This design was run with a modified .lib file in place of the original IHP SG13G2 PDK's. Gate delays, capacitances and power were changed (see the excerpt below), so these are not the results of the original IHP SG13G2. The PDK's .lef, .gds and wire RC files are unchanged.

[config.mk]
export PLATFORM = ihp-sg13g2
export DESIGN_NAME = timer_arbiter_flat
export DESIGN_NICKNAME = d
export VERILOG_FILES = /design/src/rtl/timer_pkg.sv /design/src/rtl/timer_arbiter_if.sv /design/src/rtl/timer_arbiter_rr_pick.sv /design/src/rtl/timer_arbiter.sv /design/src/flat_wrapper.sv
export SDC_FILE = /design/constraint.sdc
export NUM_CORES = 1
export LEC_CHECK = 0
export BUFFER_PORTS_ARGS = -buffer_cell sg13g2_buf_2
export CORE_AREA = 25 25 88 91
export CTS_BUF_LIST = sg13g2_buf_8
export DETAILED_ROUTE_END_ITERATION = 10
export DIE_AREA = 0 0 113 116
export LIB_FILES = /design/modified/sg13g2_stdcell_typ_1p20V_25C.lib
export MAX_ROUTING_LAYER = Metal4
export PLACE_DENSITY = 0.67
export SLEW_MARGIN = 20
export SYNTH_ARGS = -nofsm -noshare
export SYNTH_HDL_FRONTEND = slang
export SYNTH_SLANG_ARGS = --single-unit
[constraint.sdc]
create_clock -name clk -period 1.35 [get_ports clk]
set_clock_uncertainty 0.1 [all_clocks]
set_input_delay 0.27 -clock clk [delete_from_list [all_inputs] [get_ports clk]]
set_output_delay 0.27 -clock clk [all_outputs]
set_load 0.005 [all_outputs]
[src/rtl/timer_pkg.sv]
// timer_pkg: shared state encoding, default sizes and one-hot helper for timer_arbiter
package timer_pkg;
  typedef enum logic [1:0] {IDLE, RUN, DONE} state_t;
  localparam int DEF_WIDTH = 4;
  localparam int DEF_NREQ = 2;
  function automatic logic [31:0] onehot(input int idx);
    return 32'd1 << idx;
  endfunction
endpackage

[src/rtl/timer_arbiter_if.sv]
// timer_arbiter_if: requester-facing bus of the shared timer
interface timer_arbiter_if #(
  parameter int WIDTH = timer_pkg::DEF_WIDTH,
  parameter int NREQ = timer_pkg::DEF_NREQ
);
  logic [NREQ-1:0] req;
  logic [NREQ*WIDTH-1:0] len;
  logic [NREQ-1:0] grant;
  logic [NREQ-1:0] done;
  logic busy;
  logic [WIDTH-1:0] count;
  modport master (output req, len, input grant, done, busy, count);
  modport slave (input req, len, output grant, done, busy, count);
endinterface

[src/rtl/timer_arbiter_rr_pick.sv]
// rr_pick: combinational round-robin selector starting after the last winner
module rr_pick #(
  parameter int NREQ = timer_pkg::DEF_NREQ,
  localparam int IW = $clog2(NREQ)
) (
  input  logic [NREQ-1:0] req,
  input  logic [IW-1:0] last,
  output logic valid,
  output logic [IW-1:0] winner
);
  logic [IW-1:0] idx;
  // Scan farthest-first so the nearest asserted requester after last wins.
  always_comb begin
    valid = |req;
    winner = '0;
    idx = '0;
    for (int k = NREQ; k >= 1; k--) begin
      idx = IW'((int'(last) + k) % NREQ);
      winner = req[idx] ? idx : winner;
    end
  end
endmodule

[src/rtl/timer_arbiter.sv]
// timer_arbiter: round-robin sequencer sharing one up-counter among requesters
module timer_arbiter
  import timer_pkg::*;
#(
  parameter int WIDTH = DEF_WIDTH,
  parameter int NREQ = DEF_NREQ,
  localparam int IW = $clog2(NREQ)
) (
  input logic clk,
  input logic reset,
  timer_arbiter_if.slave bus
);
  state_t state;
  logic [WIDTH-1:0] target;
  logic [IW-1:0] owner, last, pick_w;
  logic pick_v;
  rr_pick #(.NREQ(NREQ)) u_pick (.req(bus.req), .last(last), .valid(pick_v), .winner(pick_w));
  always_ff @(posedge clk) begin
    if (reset) begin
      state <= IDLE;
      bus.grant <= '0;
      bus.done <= '0;
      bus.busy <= 1'b0;
      bus.count <= '0;
      target <= '0;
      owner <= '0;
      last <= IW'(NREQ - 1);
    end else begin
      case (state)
        IDLE: begin
          bus.done <= '0;
          bus.count <= '0;
          if (pick_v) begin
            state <= RUN;
            bus.grant <= NREQ'(onehot(int'(pick_w)));
            bus.busy <= 1'b1;
            target <= bus.len[int'(pick_w)*WIDTH +: WIDTH];
            owner <= pick_w;
            last <= pick_w;
          end
        end
        RUN: begin
          if (!bus.req[owner]) begin
            state <= IDLE;
            bus.grant <= '0;
            bus.busy <= 1'b0;
            bus.count <= '0;
          end else if (bus.count == target) begin
            state <= DONE;
            bus.done <= NREQ'(onehot(int'(owner)));
          end else begin
            bus.count <= bus.count + 1'b1;
          end
        end
        default: begin
          state <= IDLE;
          bus.done <= '0;
          bus.grant <= '0;
          bus.busy <= 1'b0;
          bus.count <= '0;
        end
      endcase
    end
  end
endmodule

[src/flat_wrapper.sv]
// flat-port wrapper written by rule: the top's interface ports become plain ports
module timer_arbiter_flat import timer_pkg::*;
#(
  parameter int WIDTH = DEF_WIDTH,
  parameter int NREQ = DEF_NREQ,
  localparam int IW = $clog2(NREQ)
)
  (clk, reset, bus_req, bus_len, bus_grant, bus_done, bus_busy, bus_count);
  timer_arbiter_if #(.WIDTH(WIDTH), .NREQ(NREQ)) bus_i ();
  input logic clk;
  input logic reset;
  input wire logic [$bits(bus_i.req)-1:0] bus_req;
  input wire logic [$bits(bus_i.len)-1:0] bus_len;
  output wire logic [$bits(bus_i.grant)-1:0] bus_grant;
  output wire logic [$bits(bus_i.done)-1:0] bus_done;
  output wire logic [$bits(bus_i.busy)-1:0] bus_busy;
  output wire logic [$bits(bus_i.count)-1:0] bus_count;
  assign bus_i.req = bus_req;
  assign bus_i.len = bus_len;
  assign bus_grant = bus_i.grant;
  assign bus_done = bus_i.done;
  assign bus_busy = bus_i.busy;
  assign bus_count = bus_i.count;
  timer_arbiter #(.WIDTH(WIDTH), .NREQ(NREQ)) u_core (.clk(clk), .reset(reset), .bus(bus_i));
endmodule
[ihp-sg13g2_excerpts/config.mk]
# From ihp-sg13g2/config.mk (excerpt)
# A value set with ?= is a default, which the design's own settings replace.
export DONT_USE_CELLS += \
sg13g2_lgcp_1 \
sg13g2_sighold \
sg13g2_slgcp_1 \
sg13g2_dfrbp_2
export IO_PLACER_V ?= Metal2
export IO_PLACER_H ?= Metal3
export MIN_ROUTING_LAYER    ?= Metal2
export MAX_ROUTING_LAYER    ?= Metal5
[ihp-sg13g2_excerpts/tech.lef]
# From ihp-sg13g2/lef/sg13g2_tech.lef (excerpt)
LAYER Metal2
  TYPE ROUTING ;
  DIRECTION VERTICAL ;
  PITCH 0.48 ;
  WIDTH 0.20 ;
END Metal2
LAYER Metal3
  TYPE ROUTING ;
  DIRECTION HORIZONTAL ;
  PITCH 0.42 ;
  WIDTH 0.20 ;
END Metal3
LAYER Metal4
  TYPE ROUTING ;
  DIRECTION VERTICAL ;
  PITCH 0.48 ;
  WIDTH 0.20 ;
END Metal4
LAYER Metal5
  TYPE ROUTING ;
  DIRECTION HORIZONTAL ;
  PITCH 0.42 ;
  WIDTH 0.20 ;
END Metal5
# From ihp-sg13g2/lef/sg13g2_stdcell.lef (excerpt)
SITE CoreSite
  CLASS CORE ;
  SIZE 0.48 BY 3.78 ;
END CoreSite
[ihp-sg13g2_excerpts/setRC.tcl]
# From ihp-sg13g2/setRC.tcl (excerpt)
# kohm/um and pF/um, for estimates until the routed wires are extracted.
set_layer_rc -layer Metal2 -resistance 2.53519E-03 -capacitance 1.69121E-04
set_layer_rc -layer Metal3 -resistance 1.54329E-03 -capacitance 1.82832E-04
set_layer_rc -layer Metal4 -resistance 6.31424E-04 -capacitance 1.66454E-04
set_layer_rc -layer Metal5 -resistance 6.84051E-04 -capacitance 8.57431E-05
set_wire_rc -signal -resistance 2.07259E-03 -capacitance 1.73072E-04
set_wire_rc -clock -resistance 2.48603E-03 -capacitance 1.44812E-04
[ihp-sg13g2_excerpts/modified/cells.lib]
/* modified .lib (not the original values) */
/* An excerpt, not the whole library; the values are the modified ones that the flow read. Cells:
   for some kinds of gate, the type with the most total area after synthesis of the first run. Some
   cells of the worst setup path after synthesis of the first run are included. Delay tables are
   given for some arcs of that path, cut to the rows and columns near its slews and loads. Where
   several tables fit an arc's edges, the slowest sets its delay; tables that set no delay on this
   path are left out. Further tables are examples, with their first few index points only. Other
   cells, attributes and tables are omitted. */
/* /design/modified/sg13g2_stdcell_typ_1p20V_25C.lib (modified) */
library (sg13g2_stdcell_typ_1p20V_25C) {
  delay_model : table_lookup;
  capacitive_load_unit (1,pf);
  leakage_power_unit : "1pW";
  time_unit : "1ns";
  voltage_unit : "1V";
  input_threshold_pct_fall : 50;
  input_threshold_pct_rise : 50;
  nom_voltage : 1.2;
  output_threshold_pct_fall : 50;
  output_threshold_pct_rise : 50;
  slew_lower_threshold_pct_fall : 20;
  slew_lower_threshold_pct_rise : 20;
  slew_upper_threshold_pct_fall : 80;
  slew_upper_threshold_pct_rise : 80;
  power_lut_template (POWER_7x7ds1) {
    variable_1 : input_transition_time;
    variable_2 : total_output_net_capacitance;
  }
  lu_table_template (TIMING_DELAY_7x7ds1) {
    variable_1 : input_net_transition;
    variable_2 : total_output_net_capacitance;
  }
  power_lut_template (passive_POWER_7x1ds1) {
    variable_1 : input_transition_time;
  }
  cell (sg13g2_a21oi_1) {
    area : 9.072;
    cell_leakage_power : 190.032;
    pin (Y) {
      direction : "output";
      function : "!((A1*A2)+B1)";
      internal_power () {
        related_pin : "B1";
        rise_power (POWER_7x7ds1) {
          index_1 ("0.0186, 0.0966");
          index_2 ("0.001, 0.0234");
          values ( \
            "0.00121263, 0.00145457", \
            "0.00118049, 0.00132001" \
          );
        }
      }
    }
    pin (A1) {
      direction : "input";
      capacitance : 0.00367698;
    }
    pin (A2) {
      direction : "input";
      capacitance : 0.00372038;
    }
    pin (B1) {
      direction : "input";
      capacitance : 0.00351151;
    }
  }
  cell (sg13g2_a21oi_2) {
    area : 14.5152;
    pin (Y) {
      direction : "output";
      function : "!((A1*A2)+B1)";
      timing () {
        related_pin : "A2";
        timing_sense : negative_unate;
        timing_type : combinational;
        cell_fall (TIMING_DELAY_7x7ds1) {
          index_1 ("0.0186, 0.0966");
          index_2 ("0.001, 0.0468, 0.078");
          values ( \
            "0.0276931, 0.093789, 0.137404", \
            "0.0467163, 0.119212, 0.163173" \
          );
        }
      }
    }
    pin (A1) {
      direction : "input";
      capacitance : 0.00709191;
    }
    pin (A2) {
      direction : "input";
      capacitance : 0.00741794;
    }
    pin (B1) {
      direction : "input";
      capacitance : 0.00688093;
    }
  }
  cell (sg13g2_and3_1) {
    area : 12.7008;
    cell_leakage_power : 203.86;
    pin (X) {
      direction : "output";
      function : "(A*B*C)";
    }
    pin (A) {
      direction : "input";
      capacitance : 0.00261179;
    }
    pin (B) {
      direction : "input";
      capacitance : 0.00258984;
    }
    pin (C) {
      direction : "input";
      capacitance : 0.00259815;
    }
  }
  cell (sg13g2_and4_1) {
    area : 14.5152;
    pin (X) {
      direction : "output";
      function : "(A*B*C*D)";
      timing () {
        related_pin : "C";
        timing_sense : positive_unate;
        timing_type : combinational;
        cell_rise (TIMING_DELAY_7x7ds1) {
          index_1 ("0.0966, 0.174, 0.3294");
          index_2 ("0.001, 0.0234, 0.039");
          values ( \
            "0.131188, 0.197991, 0.234342", \
            "0.148449, 0.21617, 0.25262", \
            "0.175625, 0.245873, 0.282605" \
          );
        }
      }
    }
    pin (A) {
      direction : "input";
      capacitance : 0.00244086;
    }
    pin (B) {
      direction : "input";
      capacitance : 0.00257066;
    }
    pin (C) {
      direction : "input";
      capacitance : 0.00256593;
    }
    pin (D) {
      direction : "input";
      capacitance : 0.00257412;
    }
  }
  cell (sg13g2_buf_8) {
    area : 23.5872;
    cell_leakage_power : 741.178;
    pin (X) {
      direction : "output";
      function : "A";
      timing () {
        related_pin : "A";
        timing_sense : positive_unate;
        timing_type : combinational;
        cell_rise (TIMING_DELAY_7x7ds1) {
          index_1 ("0.0186, 0.0966");
          index_2 ("0.001, 0.1872");
          values ( \
            "0.0541943, 0.12485", \
            "0.0908681, 0.162664" \
          );
        }
      }
    }
    pin (A) {
      direction : "input";
      capacitance : 0.00762354;
    }
  }
  cell (sg13g2_dfrbpq_1) {
    area : 48.9888;
    cell_leakage_power : 847.457;
    pin (Q) {
      direction : "output";
      function : "IQ";
      timing () {
        related_pin : "CLK";
        timing_sense : non_unate;
        timing_type : rising_edge;
        cell_rise (TIMING_DELAY_7x7ds1) {
          index_1 ("0.0186, 0.0966, 0.174");
          index_2 ("0.001, 0.0234");
          values ( \
            "0.193827, 0.274729", \
            "0.240415, 0.32203", \
            "0.272244, 0.35371" \
          );
        }
      }
    }
    pin (CLK) {
      direction : "input";
      capacitance : 0.00288047;
      internal_power () {
        rise_power (passive_POWER_7x1ds1) {
          index_1 ("0.0186, 0.0966, 0.174");
          values ( \
            "0.00751182, 0.00724914, 0.00726709" \
          );
        }
      }
    }
    pin (D) {
      direction : "input";
      capacitance : 0.0014764;
    }
    pin (RESET_B) {
      direction : "input";
      capacitance : 0.00529013;
    }
    ff (IQ,IQN) {
      clear : "RESET_B'";
      clocked_on : "CLK";
      next_state : "D";
    }
  }
  cell (sg13g2_inv_1) {
    area : 5.4432;
    cell_leakage_power : 115.296;
    pin (Y) {
      direction : "output";
      function : "!(A)";
      timing () {
        related_pin : "A";
        timing_sense : negative_unate;
        timing_type : combinational;
        cell_rise (TIMING_DELAY_7x7ds1) {
          index_1 ("0.0186, 0.0966");
          index_2 ("0.001, 0.0234");
          values ( \
            "0.0234438, 0.0967825", \
            "0.0454101, 0.145212" \
          );
        }
      }
    }
    pin (A) {
      direction : "input";
      capacitance : 0.00275275;
    }
  }
  cell (sg13g2_mux2_1) {
    area : 18.144;
    cell_leakage_power : 394.142;
    pin (X) {
      direction : "output";
      function : "(!S*A0)+(S*A1)";
      timing () {
        related_pin : "A0";
        timing_sense : positive_unate;
        timing_type : combinational;
        cell_rise (TIMING_DELAY_7x7ds1) {
          index_1 ("0.0186, 0.0966");
          index_2 ("0.001, 0.0234");
          values ( \
            "0.0528785, 0.100146", \
            "0.0766482, 0.124138" \
          );
        }
      }
    }
    pin (A0) {
      direction : "input";
      capacitance : 0.00244688;
    }
    pin (A1) {
      direction : "input";
      capacitance : 0.00253846;
    }
    pin (S) {
      direction : "input";
      capacitance : 0.00444427;
    }
  }
  cell (sg13g2_nand2_1) {
    area : 7.2576;
    cell_leakage_power : 86.9328;
    pin (Y) {
      direction : "output";
      function : "!(A*B)";
      timing () {
        related_pin : "A";
        timing_sense : negative_unate;
        timing_type : combinational;
        cell_rise (TIMING_DELAY_7x7ds1) {
          index_1 ("0.0186, 0.0966, 0.174");
          index_2 ("0.001, 0.0234, 0.039");
          values ( \
            "0.0195375, 0.0746999, 0.111883", \
            "0.0375868, 0.111381, 0.14989", \
            "0.0465942, 0.140445, 0.183553" \
          );
        }
      }
    }
    pin (A) {
      direction : "input";
      capacitance : 0.00343426;
    }
    pin (B) {
      direction : "input";
      capacitance : 0.00354396;
    }
  }
  cell (sg13g2_nor2_1) {
    area : 7.2576;
    cell_leakage_power : 97.0205;
    pin (Y) {
      direction : "output";
      function : "!(A+B)";
      internal_power () {
        related_pin : "B";
        rise_power (POWER_7x7ds1) {
          index_1 ("0.0186, 0.0966, 0.174");
          index_2 ("0.001, 0.0234, 0.039");
          values ( \
            "0.00120234, 0.00142722, 0.00142857", \
            "0.00115744, 0.00129088, 0.00131", \
            "0.00124038, 0.00127898, 0.00128923" \
          );
        }
      }
    }
    pin (A) {
      direction : "input";
      capacitance : 0.00319271;
    }
    pin (B) {
      direction : "input";
      capacitance : 0.00306501;
    }
  }
  cell (sg13g2_nor4_2) {
    area : 21.7728;
    pin (Y) {
      direction : "output";
      function : "!(A+B+C+D)";
      timing () {
        related_pin : "B";
        timing_sense : negative_unate;
        timing_type : combinational;
        cell_rise (TIMING_DELAY_7x7ds1) {
          index_1 ("0.0186, 0.0966");
          index_2 ("0.001, 0.0468");
          values ( \
            "0.121298, 0.434578", \
            "0.15022, 0.465015" \
          );
        }
      }
    }
    pin (A) {
      direction : "input";
      capacitance : 0.00604682;
    }
    pin (B) {
      direction : "input";
      capacitance : 0.00600302;
    }
    pin (C) {
      direction : "input";
      capacitance : 0.00595566;
    }
    pin (D) {
      direction : "input";
      capacitance : 0.00581067;
    }
  }
  cell (sg13g2_o21ai_1) {
    area : 9.072;
    cell_leakage_power : 134.238;
    pin (Y) {
      direction : "output";
      function : "!((A1+A2)*B1)";
      timing () {
        related_pin : "A1";
        timing_sense : negative_unate;
        timing_type : combinational;
        cell_rise (TIMING_DELAY_7x7ds1) {
          index_1 ("0.0186, 0.0966");
          index_2 ("0.001, 0.0234");
          values ( \
            "0.0454522, 0.152066", \
            "0.0648368, 0.174102" \
          );
        }
      }
    }
    pin (A1) {
      direction : "input";
      capacitance : 0.00289953;
    }
    pin (A2) {
      direction : "input";
      capacitance : 0.00287292;
    }
    pin (B1) {
      direction : "input";
      capacitance : 0.00276028;
    }
  }
  cell (sg13g2_or3_2) {
    area : 14.5152;
    cell_leakage_power : 201.054;
    pin (X) {
      direction : "output";
      function : "(A+B+C)";
      timing () {
        related_pin : "A";
        timing_sense : positive_unate;
        timing_type : combinational;
        cell_rise (TIMING_DELAY_7x7ds1) {
          index_1 ("0.0186, 0.0966");
          index_2 ("0.001, 0.0468, 0.078");
          values ( \
            "0.0707453, 0.14072, 0.18245", \
            "0.112333, 0.182979, 0.224589" \
          );
        }
      }
    }
    pin (A) {
      direction : "input";
      capacitance : 0.00297354;
    }
    pin (B) {
      direction : "input";
      capacitance : 0.00289977;
    }
    pin (C) {
      direction : "input";
      capacitance : 0.00275622;
    }
  }
  cell (sg13g2_tiehi) {
    area : 7.2576;
    cell_leakage_power : 80.1312;
    pin (L_HI) {
      direction : "output";
      function : "1";
    }
  }
  cell (sg13g2_xnor2_1) {
    area : 14.5152;
    cell_leakage_power : 260.988;
    pin (Y) {
      direction : "output";
      function : "!(A^B)";
      timing () {
        related_pin : "A";
        timing_sense : positive_unate;
        timing_type : combinational;
        when : "B";
        cell_rise (TIMING_DELAY_7x7ds1) {
          index_1 ("0.0966, 0.174, 0.3294");
          index_2 ("0.001, 0.0234");
          values ( \
            "0.12677, 0.210905", \
            "0.152628, 0.238118", \
            "0.190002, 0.278193" \
          );
        }
      }
    }
    pin (A) {
      direction : "input";
      capacitance : 0.00466609;
    }
    pin (B) {
      direction : "input";
      capacitance : 0.0042233;
    }
  }
}
(results with the modified .lib)
=== Word level (Yosys, flattened, before mapping) ===
Index checks and enable logic that the tools add are counted.

* $add $sub $neg: 3
* Multipliers: 0
* Divide/modulo/power cells: 0
* $lt $le $gt $ge: 3
* Equal/unequal tests: 5
* Shift-type cells: 3
* Muxes and demuxes: 18
* Bitwise logic cells: 2
* Reductions and logical operators: 8

{| class="wikitable"
|+ Operator list
! operator !! count
|-
| 1-bit two-way mux || 10
|-
| 2-bit two-way mux || 5
|-
| 2-bit case mux with 2 select lines || 2
|-
| 2-bit AND reduction || 4
|-
| 8-bit by 4-bit variable part select with 4-bit output || 1
|-
| 1-bit by 2-bit less-than comparator with 1-bit output (second input constant) || 3
|-
| 4-bit by 1-bit adder with 4-bit output (second input constant) || 1
|-
| 4-bit == test || 1
|-
| 2-bit OR reduction || 2
|-
| 1-bit by 1-bit << shifter with 2-bit output (first input constant) || 2
|-
| 3-bit != test (second input constant) || 1
|-
| 3-bit OR reduction || 1
|-
| 1-bit adder (second input constant) || 2
|-
| 2-bit by 1-bit == test with 1-bit output (second input constant) || 1
|-
| 2-bit logical NOT || 1
|-
| 2-bit by 1-bit != test with 1-bit output (second input constant) || 1
|-
| 2-bit != test (second input constant) || 1
|-
| 1-bit NOT || 2
|-
| 1-bit case mux with 2 select lines || 1
|}

* Register bits: 17
* Bits in latches: 0
* RAM bits: 0
* Memory bits (read-only): 0
* Input bits: 12
* Output and inout bits: 9
* Word-level logic and storage cells: 50
* Memories kept: 0

=== Longest topological paths before layout ===
Gate-level depths: netlist of the first run.

* Word-level depth: 8
* Gate-level depth with buffers: 5
* Gate-level depth less buffers: 4

=== Cells and area by module ===
Synthesis of the first run repeated with hierarchy kept, for this count alone.

* Cell total of the unflattened synthesis: 94
* Area, all modules: 1625.7 um^2

{| class="wikitable"
|+ By module, submodules not included
! module !! times used !! cells each !! area an instance (um^2) !! seq. area each (um^2)
|-
| timer_arbiter || 1 || 91 || 1602.1 || 832.8
|-
| rr_pick || 1 || 3 || 23.6 || 0.0
|}

=== Worst setup path before layout of the first run ===
OpenSTA, ideal clock, no wires.

* Path kind: reg2reg
* From: register, netlist name u_core.bus.count[1]
* To: register, netlist name u_core.bus.done[1]
* Setup time: 0.171 ns
* Data arrival time: 0.817 ns
* Data required time: 1.079 ns
* Slack: 0.261 ns
* Cell stages (with the launch flop): 6
* Path buffers: 1
* Clock period less this slack: 1.089 ns
* Path through: dfrbpq_1 -> xnor2_1 -> and4_1 -> buf_8 -> a21oi_2 -> nor4_2

* Cells in the longest elaborated chain, start to end: 2

{| class="wikitable"
|+ RTL lines
! element !! RTL line !! text
|-
| 4-bit == test || timer_arbiter.sv:48 || <nowiki>end else if (bus.count == target) begin</nowiki>
|-
| 2-bit AND reduction (no line) || -- ||
|}

Every way passes these cells.
A chain may end at the register's enable or synchronous reset.

=== Worst setup path in the final report of the first run ===
* From: register, netlist name u_core.bus.count[2]
* To: register, netlist name u_core.bus.count[0]

* Cells in the longest elaborated chain, start to end: 1

{| class="wikitable"
|+ RTL lines
! element !! RTL line
|-
| 4-bit == test || timer_arbiter.sv:48
|}

Every way passes these cells.

=== Use of the excerpt's cells after synthesis of the first run ===
{| class="wikitable"
|+ Instances and area
! library cell !! count !! area (um^2)
|-
| dfrbpq_1 || 17 || 832.8
|-
| a21oi_1 || 12 || 108.9
|-
| nor2_1 || 14 || 101.6
|-
| and3_1 || 7 || 88.9
|-
| xnor2_1 || 5 || 72.6
|-
| buf_8 || 2 || 47.2
|-
| inv_1 || 8 || 43.5
|-
| nor4_2 || 2 || 43.5
|-
| mux2_1 || 2 || 36.3
|-
| nand2_1 || 5 || 36.3
|-
| o21ai_1 || 4 || 36.3
|-
| or3_2 || 2 || 29.0
|-
| a21oi_2 || 1 || 14.5
|-
| and4_1 || 1 || 14.5
|-
| tiehi || 1 || 7.3
|-
| types not in the excerpt (11) || 22 || 215.9
|-
| all cells || 105 || 1729.1
|}

=== Cell delays on the worst setup path before layout of the first run ===
OpenSTA, ideal clock, no wires.

* Path kind: reg2reg
* Launch clock arrival: 0.0000 ns

{| class="wikitable"
|+ Arc by arc
! library cell !! timing arc !! transitions !! slew at the input (ns) !! fanout !! load (pF) !! cell delay (ns)
|-
| dfrbpq_1 || CLK->Q || rise->rise || 0.0000 || 6 || 0.0226 || 0.2606
|-
| xnor2_1 || A->Y || rise->rise || 0.1241 || 2 || 0.0064 || 0.1562
|-
| and4_1 || C->X || rise->rise || 0.1109 || 1 || 0.0078 || 0.1546
|-
| buf_8 || A->X || rise->rise || 0.0463 || 10 || 0.0357 || 0.0805
|-
| a21oi_2 || A2->Y || rise->fall || 0.0313 || 1 || 0.0060 || 0.0382
|-
| nor4_2 || B->Y || fall->rise || 0.0269 || 1 || 0.0015 || 0.1276
|}

* Data arrival time: 0.8175 ns
* Data required time: 1.0788 ns
* Slack: 0.2613 ns

(results with the modified .lib)
==> results by group, run 1 <==
Timing
  • Hold WS: 225 ps
  • Unrepaired setup endpoints after global routing: false
  • Final Cycle Share: 94.6%
  • Post-route minimum period: 1280 ps
  • Max Slew Vio Count: 0
  • Fmax: 783 MHz
  • Setup WS post-layout: 72.8 ps
  • Slew at the pin closest to its max-slew limit: 226 ps
  • Setup_tns: 0 ps
  • # setup viols final: 0
  • Rel. slew slack: 91.0%
  • Pins over their fanout limit: 0
  • Hold Fails Final Rpt: 0

Yosys
  • Area leader, netlist: dfrbpq_1
  • Main synth FF type: dfrbpq_1
  • Synth Register Bits: 17
  • Post-synthesis instance area: 1730 µm²
  • Synth area leaders: dfrbpq_1, a21oi_1, nor2_1, and3_1, nor3_1
  • Synth Area per Inst: 16.5 µm²
  • Yosys cell types: 26
  • Cells after Synth: 105
  • Synth top area share: 48.2%
  • Ys Warns: 1
  • Sequential share of the synthesized area: 48.2%

Clock tree
  • Max clock buf depth: 2
  • CTS tree: built
  • H-tree Lvls: 2
  • Root cell of the clock tree: buf_8
  • Inserted Clock Buffers: 5
  • Reg clk slew, reported paths: 20 ps
  • Post-CTS resize count: 0
  • Buffer count from post-CTS setup fixing: 0
  • Worst-skew pair later-pin latency: 130 ps
  • Clock Sinks: 17
  • Hold buffer count at CTS: 0

Cells and area
  • Register Area: 833 µm²
  • Commonest cells after routing, fill and taps aside: buf_2, dfrbpq_1, tiehi, nor2_1, a21oi_1
  • Final core occ: 54.0%
  • Fillers: 254
  • Post-Layout Inst Area: 2160 µm²
  • Nets: 165
  • Area occupied by multi-input gates: 791 µm²
  • Diode count: 0
  • Share of cells above drive strength 1: 20.8%
  • Synth-to-layout area growth: 25.2%
  • Layout Cells excl Fill: 154
  • Most common cell after layout, fill and taps aside: buf_2

Global route
  • Initial antenna violation count: 0
  • Tot GR Track Use: 5.39%
  • Remaining global-route overflow: 0
  • Global-route wire length before repair: 5410 µm
  • Vias in the first global route: 888
  • Largest net degree at the start of global routing: 8

Setup path
  • Critical R2R Capture: u_core.bus.count[0]$_SDFFE_PP0N_
  • Crit start category: flop
  • FF-to-FF path depth: 5
  • Arrival @ worst endpoint: 1160 ps
  • Critical Path RT: 1230 ps
  • Worst R2R Setup Slack: 70 ps
  • Crit-path max FO: 7
  • Setup Crit Path Kind: flop to flop
  • Worst r2r src: u_core.bus.count[2]$_SDFFE_PP0N_
  • Crit end category: flop
  • Critical Path Source: u_core.bus.count[2]$_SDFFE_PP0N_

Routing
  • Final ANT Viol Nets: 0
  • Post-DR vias/cell: 5.58
  • Drt drc: 0
  • Initial DRC Count: 51
  • TritonRoute pass-1 iters: 4
  • Detailed Route WL: 3420 µm
  • Mean routed wirelength per cell: 22.2 µm
  • DR vias: 860

Worst hold path
  • Worst min path class: primary input to flop
  • Min-Delay Startpoint: reset
  • Hold Crit Endpoint: u_core.bus.grant[0]$_SDFFE_PP0P_
  • Hold Crit Depth: 2

Placement
  • Gpl congestion: 0.604
  • Port-buffer cells: 20
  • DP Wirelength: 2730 µm
  • Post-Place Cell Area: 2030 µm²
  • Pre-CTS setup slack: 134 ps
  • Placed insts: 146

Floorplanning
  • Core area: 4010 µm²
  • DIE HEIGHT: 116 µm
  • Core Rows: 17
  • Top Ports: 21
  • Initial Util: 43.1%
  • Full die area: 13100 µm²
  • Tap cells: 0
  • Die X: 113 µm

Power
  • Leakage: 164 nW
  • Power Total: 0.966 mW
  • Peak supply drop: 3.24 mV
  • P per Cell Area: 446 nW/µm²

Run
  • Maxcap violations: 0

Status
  • Status: completed
## cells by family after synthesis
family / count (synthesis) / synth area share, %
and+or+nand+nor: 51 / 29.6
AOI/OAI and AO/OA: 18 / 9.86
DFF: 17 / 48.2
buffers and inverters: 11 / 5.67
xor gates and xnor gates: 5 / 4.20
muxes: 2 / 2.10
other: 1 / 0.420
## worst max-delay path, stage by stage, from the launching register on
cell and delay [ps]:
dfrbpq_1 280, xnor2_1 200, and4_1 240, buf_1 130, xnor2_1 120, nor2_1 50
## power breakdown
group	total, mW	internal (mW)	switching [mW]
clock	0.318	0.170	0.148
sequential	0.507	0.492	0.0155
combinational	0.141	0.0437	0.0970
## Yosys cell counts, types with 4 or more instances
master and count:
a21oi_1 12, and3_1 7, dfrbpq_1 17, inv_1 8, nand2_1 5, nand3_1 4, nor2_1 14, nor3_1 8
o21ai_1 4, xnor2_1 5
## how the worst max path moves through the flow
stage	to	slack (ps)
final	u_core.bus.count[0]$_SDFFE_PP0N_	70
after global routing	u_core.bus.count[0]$_SDFFE_PP0N_	20
after CTS	u_core.bus.count[0]$_SDFFE_PP0N_	100
after detailed placement	u_core.bus.count[0]$_SDFFE_PP0N_	130
after global placement	u_core.target[2]$_SDFFE_PP0P_	190
after floorplan	u_core.bus.done[1]$_SDFFE_PP0P_	260
## flip-flops by register name (all words and copies together) (netlist names)
signal	flops
u_core.bus.busy	1
u_core.bus.count	4
u_core.bus.done	2
u_core.bus.grant	2
u_core.last	1
u_core.owner	1
u_core.state	2
u_core.target	4
## final cells by class
type                       count  share of cell area [%]
tie                           17                    5.70
clock inverter                 3                   0.754
inverter                       8                    2.01
clock buffer                   5                    5.45
timing repair buffer          28                    11.1
sequential                    17                    38.5
multi-input combinational     76                    36.5
## metal layers
metal | part of all wire, % | global-route usage [%] | wire (µm)
Metal2 | 55 | 9.88 | 1870
Metal3 | 43 | 6.05 | 1490
Metal4 | 2.0 | 0.0703 | 68
Metal5 | 0 | - | 0
(Power assumes the default switching activity.)
==> run 2: changes to the inputs <==
--- a/config.mk
+++ b/config.mk
@@ -13,6 +13,7 @@
 export LIB_FILES = /design/modified/sg13g2_stdcell_typ_1p20V_25C.lib
 export MAX_ROUTING_LAYER = Metal4
 export PLACE_DENSITY = 0.67
+export RECOVER_POWER = 25
 export SLEW_MARGIN = 20
 export SYNTH_ARGS = -nofsm -noshare
 export SYNTH_HDL_FRONTEND = slang
(results with the modified .lib)
==> run 2 against run 1 <==
Compared with the run above: worst hold slack got worse by 3.1 ps; die area unchanged; combinational power about the same; total power about the same; via count stayed put; global-route usage did not move; setup slack got worse by 1.3 ps; sequential power hardly changed; critical path depth unchanged; clock power about the same; critical path type unchanged; highest routed layer unchanged.
==> results by group, run 2 (synthesized netlist as in run 1, its figures left out) <==
Setup path
  • Worst r2r src: u_core.bus.count[2]$_SDFFE_PP0N_
  • Worst path cell trace: xnor2_1 -> and4_1 -> buf_1 -> xnor2_1 -> nor2_1
  • Critical Path RT: 1230 ps
  • Crit-path max FO: 7
  • Crit start category: flop
  • Slowest-stage cell, CP: dfrbpq_1
  • FF-to-FF path depth: 5
  • Crit-path max cell delay: 280 ps
  • Worst R2R Setup Slack: 70 ps
  • Crit end category: flop
  • WP buf/inv: 1
  • Critical R2R Capture: u_core.bus.count[0]$_SDFFE_PP0N_
  • Setup Crit Path Kind: flop to flop
  • Critical Path Source: u_core.bus.count[2]$_SDFFE_PP0N_
  • Most common cell on crit path: xnor2_1
  • CP delay by family, top: XOR/XNOR gates
  • Arrival @ worst endpoint: 1160 ps

Floorplanning
  • Die X: 113 µm
  • Tap cells: 0
  • Core Rows: 17
  • Core area: 4010 µm²
  • Initial Util: 43.1%
  • Full die area: 13100 µm²
  • Top Ports: 21
  • DIE HEIGHT: 116 µm

Routing
  • TritonRoute pass-1 iters: 4
  • Mean routed wirelength per cell: 22.3 µm
  • Post-DR vias/cell: 5.58
  • Drt drc: 0
  • Final ANT Viol Nets: 0
  • DR vias: 860
  • Initial DRC Count: 55
  • Detailed Route WL: 3440 µm

Cells and area
  • Post-Layout Inst Area: 2150 µm²
  • Synth-to-layout area growth: 24.4%
  • Nets: 165
  • Share of cells above drive strength 1: 16.9%
  • Commonest cells after routing, fill and taps aside: dfrbpq_1, tiehi, nor2_1, buf_2, buf_1
  • Fillers: 257
  • Diode count: 0
  • Top Registers: u_core.bus.count (4), u_core.target (4)
  • Final core occ: 53.7%

Worst hold path
  • Hold Crit Depth: 2
  • Hold Crit Endpoint: u_core.bus.grant[0]$_SDFFE_PP0P_
  • Worst min path class: primary input to flop
  • Min-Delay Startpoint: reset

Power
  • Leakage: 164 nW
  • Power Total: 0.966 mW
  • Peak supply drop: 3.23 mV
  • P per Cell Area: 449 nW/µm²

Placement
  • DP Wirelength: 2730 µm
  • Port-buffer cells: 20
  • Gpl congestion: 0.604
  • Post-Place Cell Area: 2030 µm²

Clock tree
  • Max clock buf depth: 2
  • CTS tree: built
  • Hold buffer count at CTS: 0
  • Worst-skew pair later-pin latency: 130 ps
  • Inserted Clock Buffers: 5
  • H-tree Lvls: 2
  • Reg clk slew, reported paths: 20 ps
  • Post-CTS resize count: 0
  • Clock Sinks: 17
  • Buffer count from post-CTS setup fixing: 0
  • Root cell of the clock tree: buf_8

Timing
  • Unrepaired setup endpoints after global routing: false
  • Setup_tns: 0 ps
  • Max Slew Vio Count: 0
  • Rel. slew slack: 90.4%
  • Hold Fails Final Rpt: 0
  • Post-route minimum period: 1280 ps
  • Final Cycle Share: 94.7%
  • Fmax: 782 MHz
  • Hold WS: 222 ps
  • Slew at the pin closest to its max-slew limit: 242 ps
  • Pins over their fanout limit: 0
  • # setup viols final: 0

Global route
  • Remaining global-route overflow: 0
  • Tot GR Track Use: 5.39%
  • Vias in the first global route: 888
  • Initial antenna violation count: 0
  • Largest net degree at the start of global routing: 8
  • Global-route wire length before repair: 5410 µm

Status
  • Status: completed

Run
  • Maxcap violations: 0
-- run 2: cell count changes in the layout (fill, tap and decap cells not counted) --
cell    previous run  this run
buf_2             20        15
nor2_2             1         0
nor2_1            14        15
buf_1              8        13
-- run 2: power breakdown --
part	internal [mW]	switching, mW
logic	0.0423	0.0974
clock network	0.170	0.149
registers	0.492	0.0150
-- run 2: layer usage --
layer   wire length [µm]  vias up  track usage, %  share of wire, %
Metal4                70        0          0.0703               2.0
Metal5                 0        -               -                 0
Metal1                 -      458               -                 -
Metal3              1500       16            6.05                44
Metal2              1860      386            9.88                54
-- run 2: through the flow --
stage          worst slack, ps  cells
2_1_floorplan              261    121
3_3_place_gp               188    146
3_5_place_dp               134    146
4_1_cts                   99.1    154
5_1_grt                   13.2    154
6_report                  71.5    154
-- run 2: final cells by class --
type | count | area (µm²) | share of cell area (%)
Clock inverter | 3 | 16.3 | 0.759
Timing Repair Buffer | 28 | 230 | 10.7
Multi-Input combinational cell | 76 | 787 | 36.6
Inverter | 8 | 43.5 | 2.02
Clock buffer | 5 | 118 | 5.48
Tie cell | 17 | 123 | 5.73
Sequential cell | 17 | 833 | 38.7
-- run 2: how the worst max path moves through the flow --
| stage | end | cells after the start |
|---|---|---|
| 6_report | u_core.bus.count[0]$_SDFFE_PP0N_ | 5 |
| 5_1_grt | u_core.target[1]$_SDFFE_PP0P_ | 4 |
| 4_1_cts | u_core.bus.count[0]$_SDFFE_PP0N_ | 5 |
| 3_5_place_dp | u_core.bus.count[0]$_SDFFE_PP0N_ | 5 |
| 3_3_place_gp | u_core.target[2]$_SDFFE_PP0P_ | 6 |
| 2_1_floorplan | u_core.bus.done[1]$_SDFFE_PP0P_ | 5 |
==> run 3: changes to the inputs <==
--- a/config.mk
+++ b/config.mk
@@ -14,6 +14,7 @@
 export MAX_ROUTING_LAYER = Metal4
 export PLACE_DENSITY = 0.67
 export RECOVER_POWER = 25
+export SETUP_SLACK_MARGIN = 0.1
 export SLEW_MARGIN = 20
 export SYNTH_ARGS = -nofsm -noshare
 export SYNTH_HDL_FRONTEND = slang
(results with the modified .lib)
==> run 3 against run 2 <==
Compared with the run above: register-to-register slack better by 80 ps; sequential cell count unchanged; sequential power about the same; setup slack improved by 78 ps; via count up 1.2%; final area increased by 1.0%; largest power group unchanged.
==> results by group, run 3 (synthesized netlist as in run 1, its figures left out) <==
Status
  • Status: completed

Routing
  • Final ANT Viol Nets: 0
  • Drt drc: 0
  • DR vias: 870
  • Mean routed wirelength per cell: 22.0 µm
  • Post-DR vias/cell: 5.58
  • Detailed Route WL: 3430 µm
  • TritonRoute pass-1 iters: 4
  • Initial DRC Count: 45

Placement
  • Port-buffer cells: 20
  • DP Wirelength: 2730 µm
  • Gpl congestion: 0.604

Cells and area
  • Commonest cells after routing, fill and taps aside: dfrbpq_1, tiehi, buf_2, nor2_1, buf_1
  • Synth-to-layout area growth: 25.7%
  • Top Registers: u_core.bus.count (4), u_core.target (4)
  • Nets: 167
  • Fillers: 255
  • Register Area: 833 µm²
  • Diode count: 0
  • Area occupied by multi-input gates: 793 µm²
  • Share of cells above drive strength 1: 18.6%

Floorplanning
  • Core Rows: 17
  • Die X: 113 µm
  • Initial Util: 43.1%
  • DIE HEIGHT: 116 µm
  • Core area: 4010 µm²
  • Top Ports: 21
  • Tap cells: 0
  • Full die area: 13100 µm²

Timing
  • Hold Fails Final Rpt: 0
  • Post-route minimum period: 1200 ps
  • Slew at the pin closest to its max-slew limit: 231 ps
  • # setup viols final: 0
  • Rel. slew slack: 90.8%
  • Pins over their fanout limit: 0
  • Fmax: 833 MHz
  • Unrepaired setup endpoints after global routing: false
  • Max Slew Vio Count: 0
  • Setup_tns: 0 ps
  • Final Cycle Share: 89.0%

Run
  • Maxcap violations: 0

Global route
  • Largest net degree at the start of global routing: 8
  • Global-route wire length before repair: 5420 µm
  • Tot GR Track Use: 5.41%
  • Vias in the first global route: 891
  • Remaining global-route overflow: 0
  • Initial antenna violation count: 0

Setup path
  • Crit start category: flop
  • Worst r2r src: u_core.bus.count[2]$_SDFFE_PP0N_
  • Critical Path Source: u_core.bus.count[2]$_SDFFE_PP0N_
  • Crit end category: flop
  • Critical Path RT: 1230 ps
  • Arrival @ worst endpoint: 1080 ps
  • Setup Crit Path Kind: flop to flop
  • Worst R2R Setup Slack: 150 ps
  • Crit-path max FO: 7
  • Worst setup path endpoint: u_core.bus.count[0]$_SDFFE_PP0N_
  • Critical R2R Capture: u_core.bus.count[0]$_SDFFE_PP0N_
  • FF-to-FF path depth: 5

Clock tree
  • CTS tree: built
  • Root cell of the clock tree: buf_8
  • Worst-skew pair later-pin latency: 130 ps
  • Clock Sinks: 17
  • H-tree Lvls: 2
  • Max clock buf depth: 2
  • Inserted Clock Buffers: 5
  • Reg clk slew, reported paths: 20 ps

Worst hold path
  • Worst min path class: primary input to flop

Power
  • P per Cell Area: 445 nW/µm²
  • Leakage: 163 nW
  • Peak supply drop: 3.23 mV
  • Power Total: 0.967 mW
==> run 3: cell count changes in the layout (fill, tap and decap cells not counted), sizes merged <==
cell  delta
buf      +2
==> run 3: how the worst min path moves through the flow <==
| stage | from | endpoint | depth (start not counted) |
|---|---|---|---|
| floorplan | u_core.last$_SDFFE_PP1P_ | u_core.last$_SDFFE_PP1P_ | 2 |
| global placement | u_core.last$_SDFFE_PP1P_ | u_core.last$_SDFFE_PP1P_ | 2 |
| detailed placement | u_core.last$_SDFFE_PP1P_ | u_core.last$_SDFFE_PP1P_ | 2 |
| CTS | reset | u_core.bus.grant[0]$_SDFFE_PP0P_ | 2 |
| global route | reset | u_core.target[0]$_SDFFE_PP0P_ | 2 |
| finish | reset | u_core.bus.grant[0]$_SDFFE_PP0P_ | 2 |
==> run 3: where the power goes <==
group / switching (mW) / internal [mW] / total (mW)
registers: 0.0153 / 0.492 / 0.507
clock network: 0.147 / 0.170 / 0.318
logic: 0.0975 / 0.0447 / 0.142
total: 0.260 / 0.707 / 0.967
==> run 3: what timing repair did <==
item                                    4_1_cts  5_1_grt
hold buffers                                  0        0
gates resized for setup                       0        2
endpoints found under the setup margin        1        1
pin swaps                                     1        1
setup buffers                                 1        1
==> run 3: final cells by class <==
type,instances,share of cell area [%]
flip-flops and latches,17,38.3
multi-input cells,76,36.5
repair buffers,30,11.4
tie cells,17,5.68
clock buffers,5,5.43
inverters,8,2.00
clock inverters,3,0.751
==> run 3: metrics by stage <==
step                util, %  setup slack, ps  std cells  instance area (µm²)  hold WS, ps
floorplan                 -              261        121                 1850          213
global placement       50.6              188        146                 2030          227
detailed placement     50.6              134        146                 2030          242
CTS                    54.2              134        155                 2170          220
global route           54.2             96.8        156                 2170          225
finish                 54.2              149        156                 2170          222
==> run 3: critical path: stages, from the launching register on <==
cell and delay, ps:
dfrbpq_1 280, xnor2_1 160, and4_2 220, buf_1 120
xnor2_1 120, nor2_1 50
==> run 3: routing by layer <==
metal	track usage (%)	vias to the layer above	routed length, µm
Metal2	9.85	390	1840
Metal5	-	-	0
Metal1	-	463	-
Metal4	0.176	0	91
Metal3	6.05	17	1500
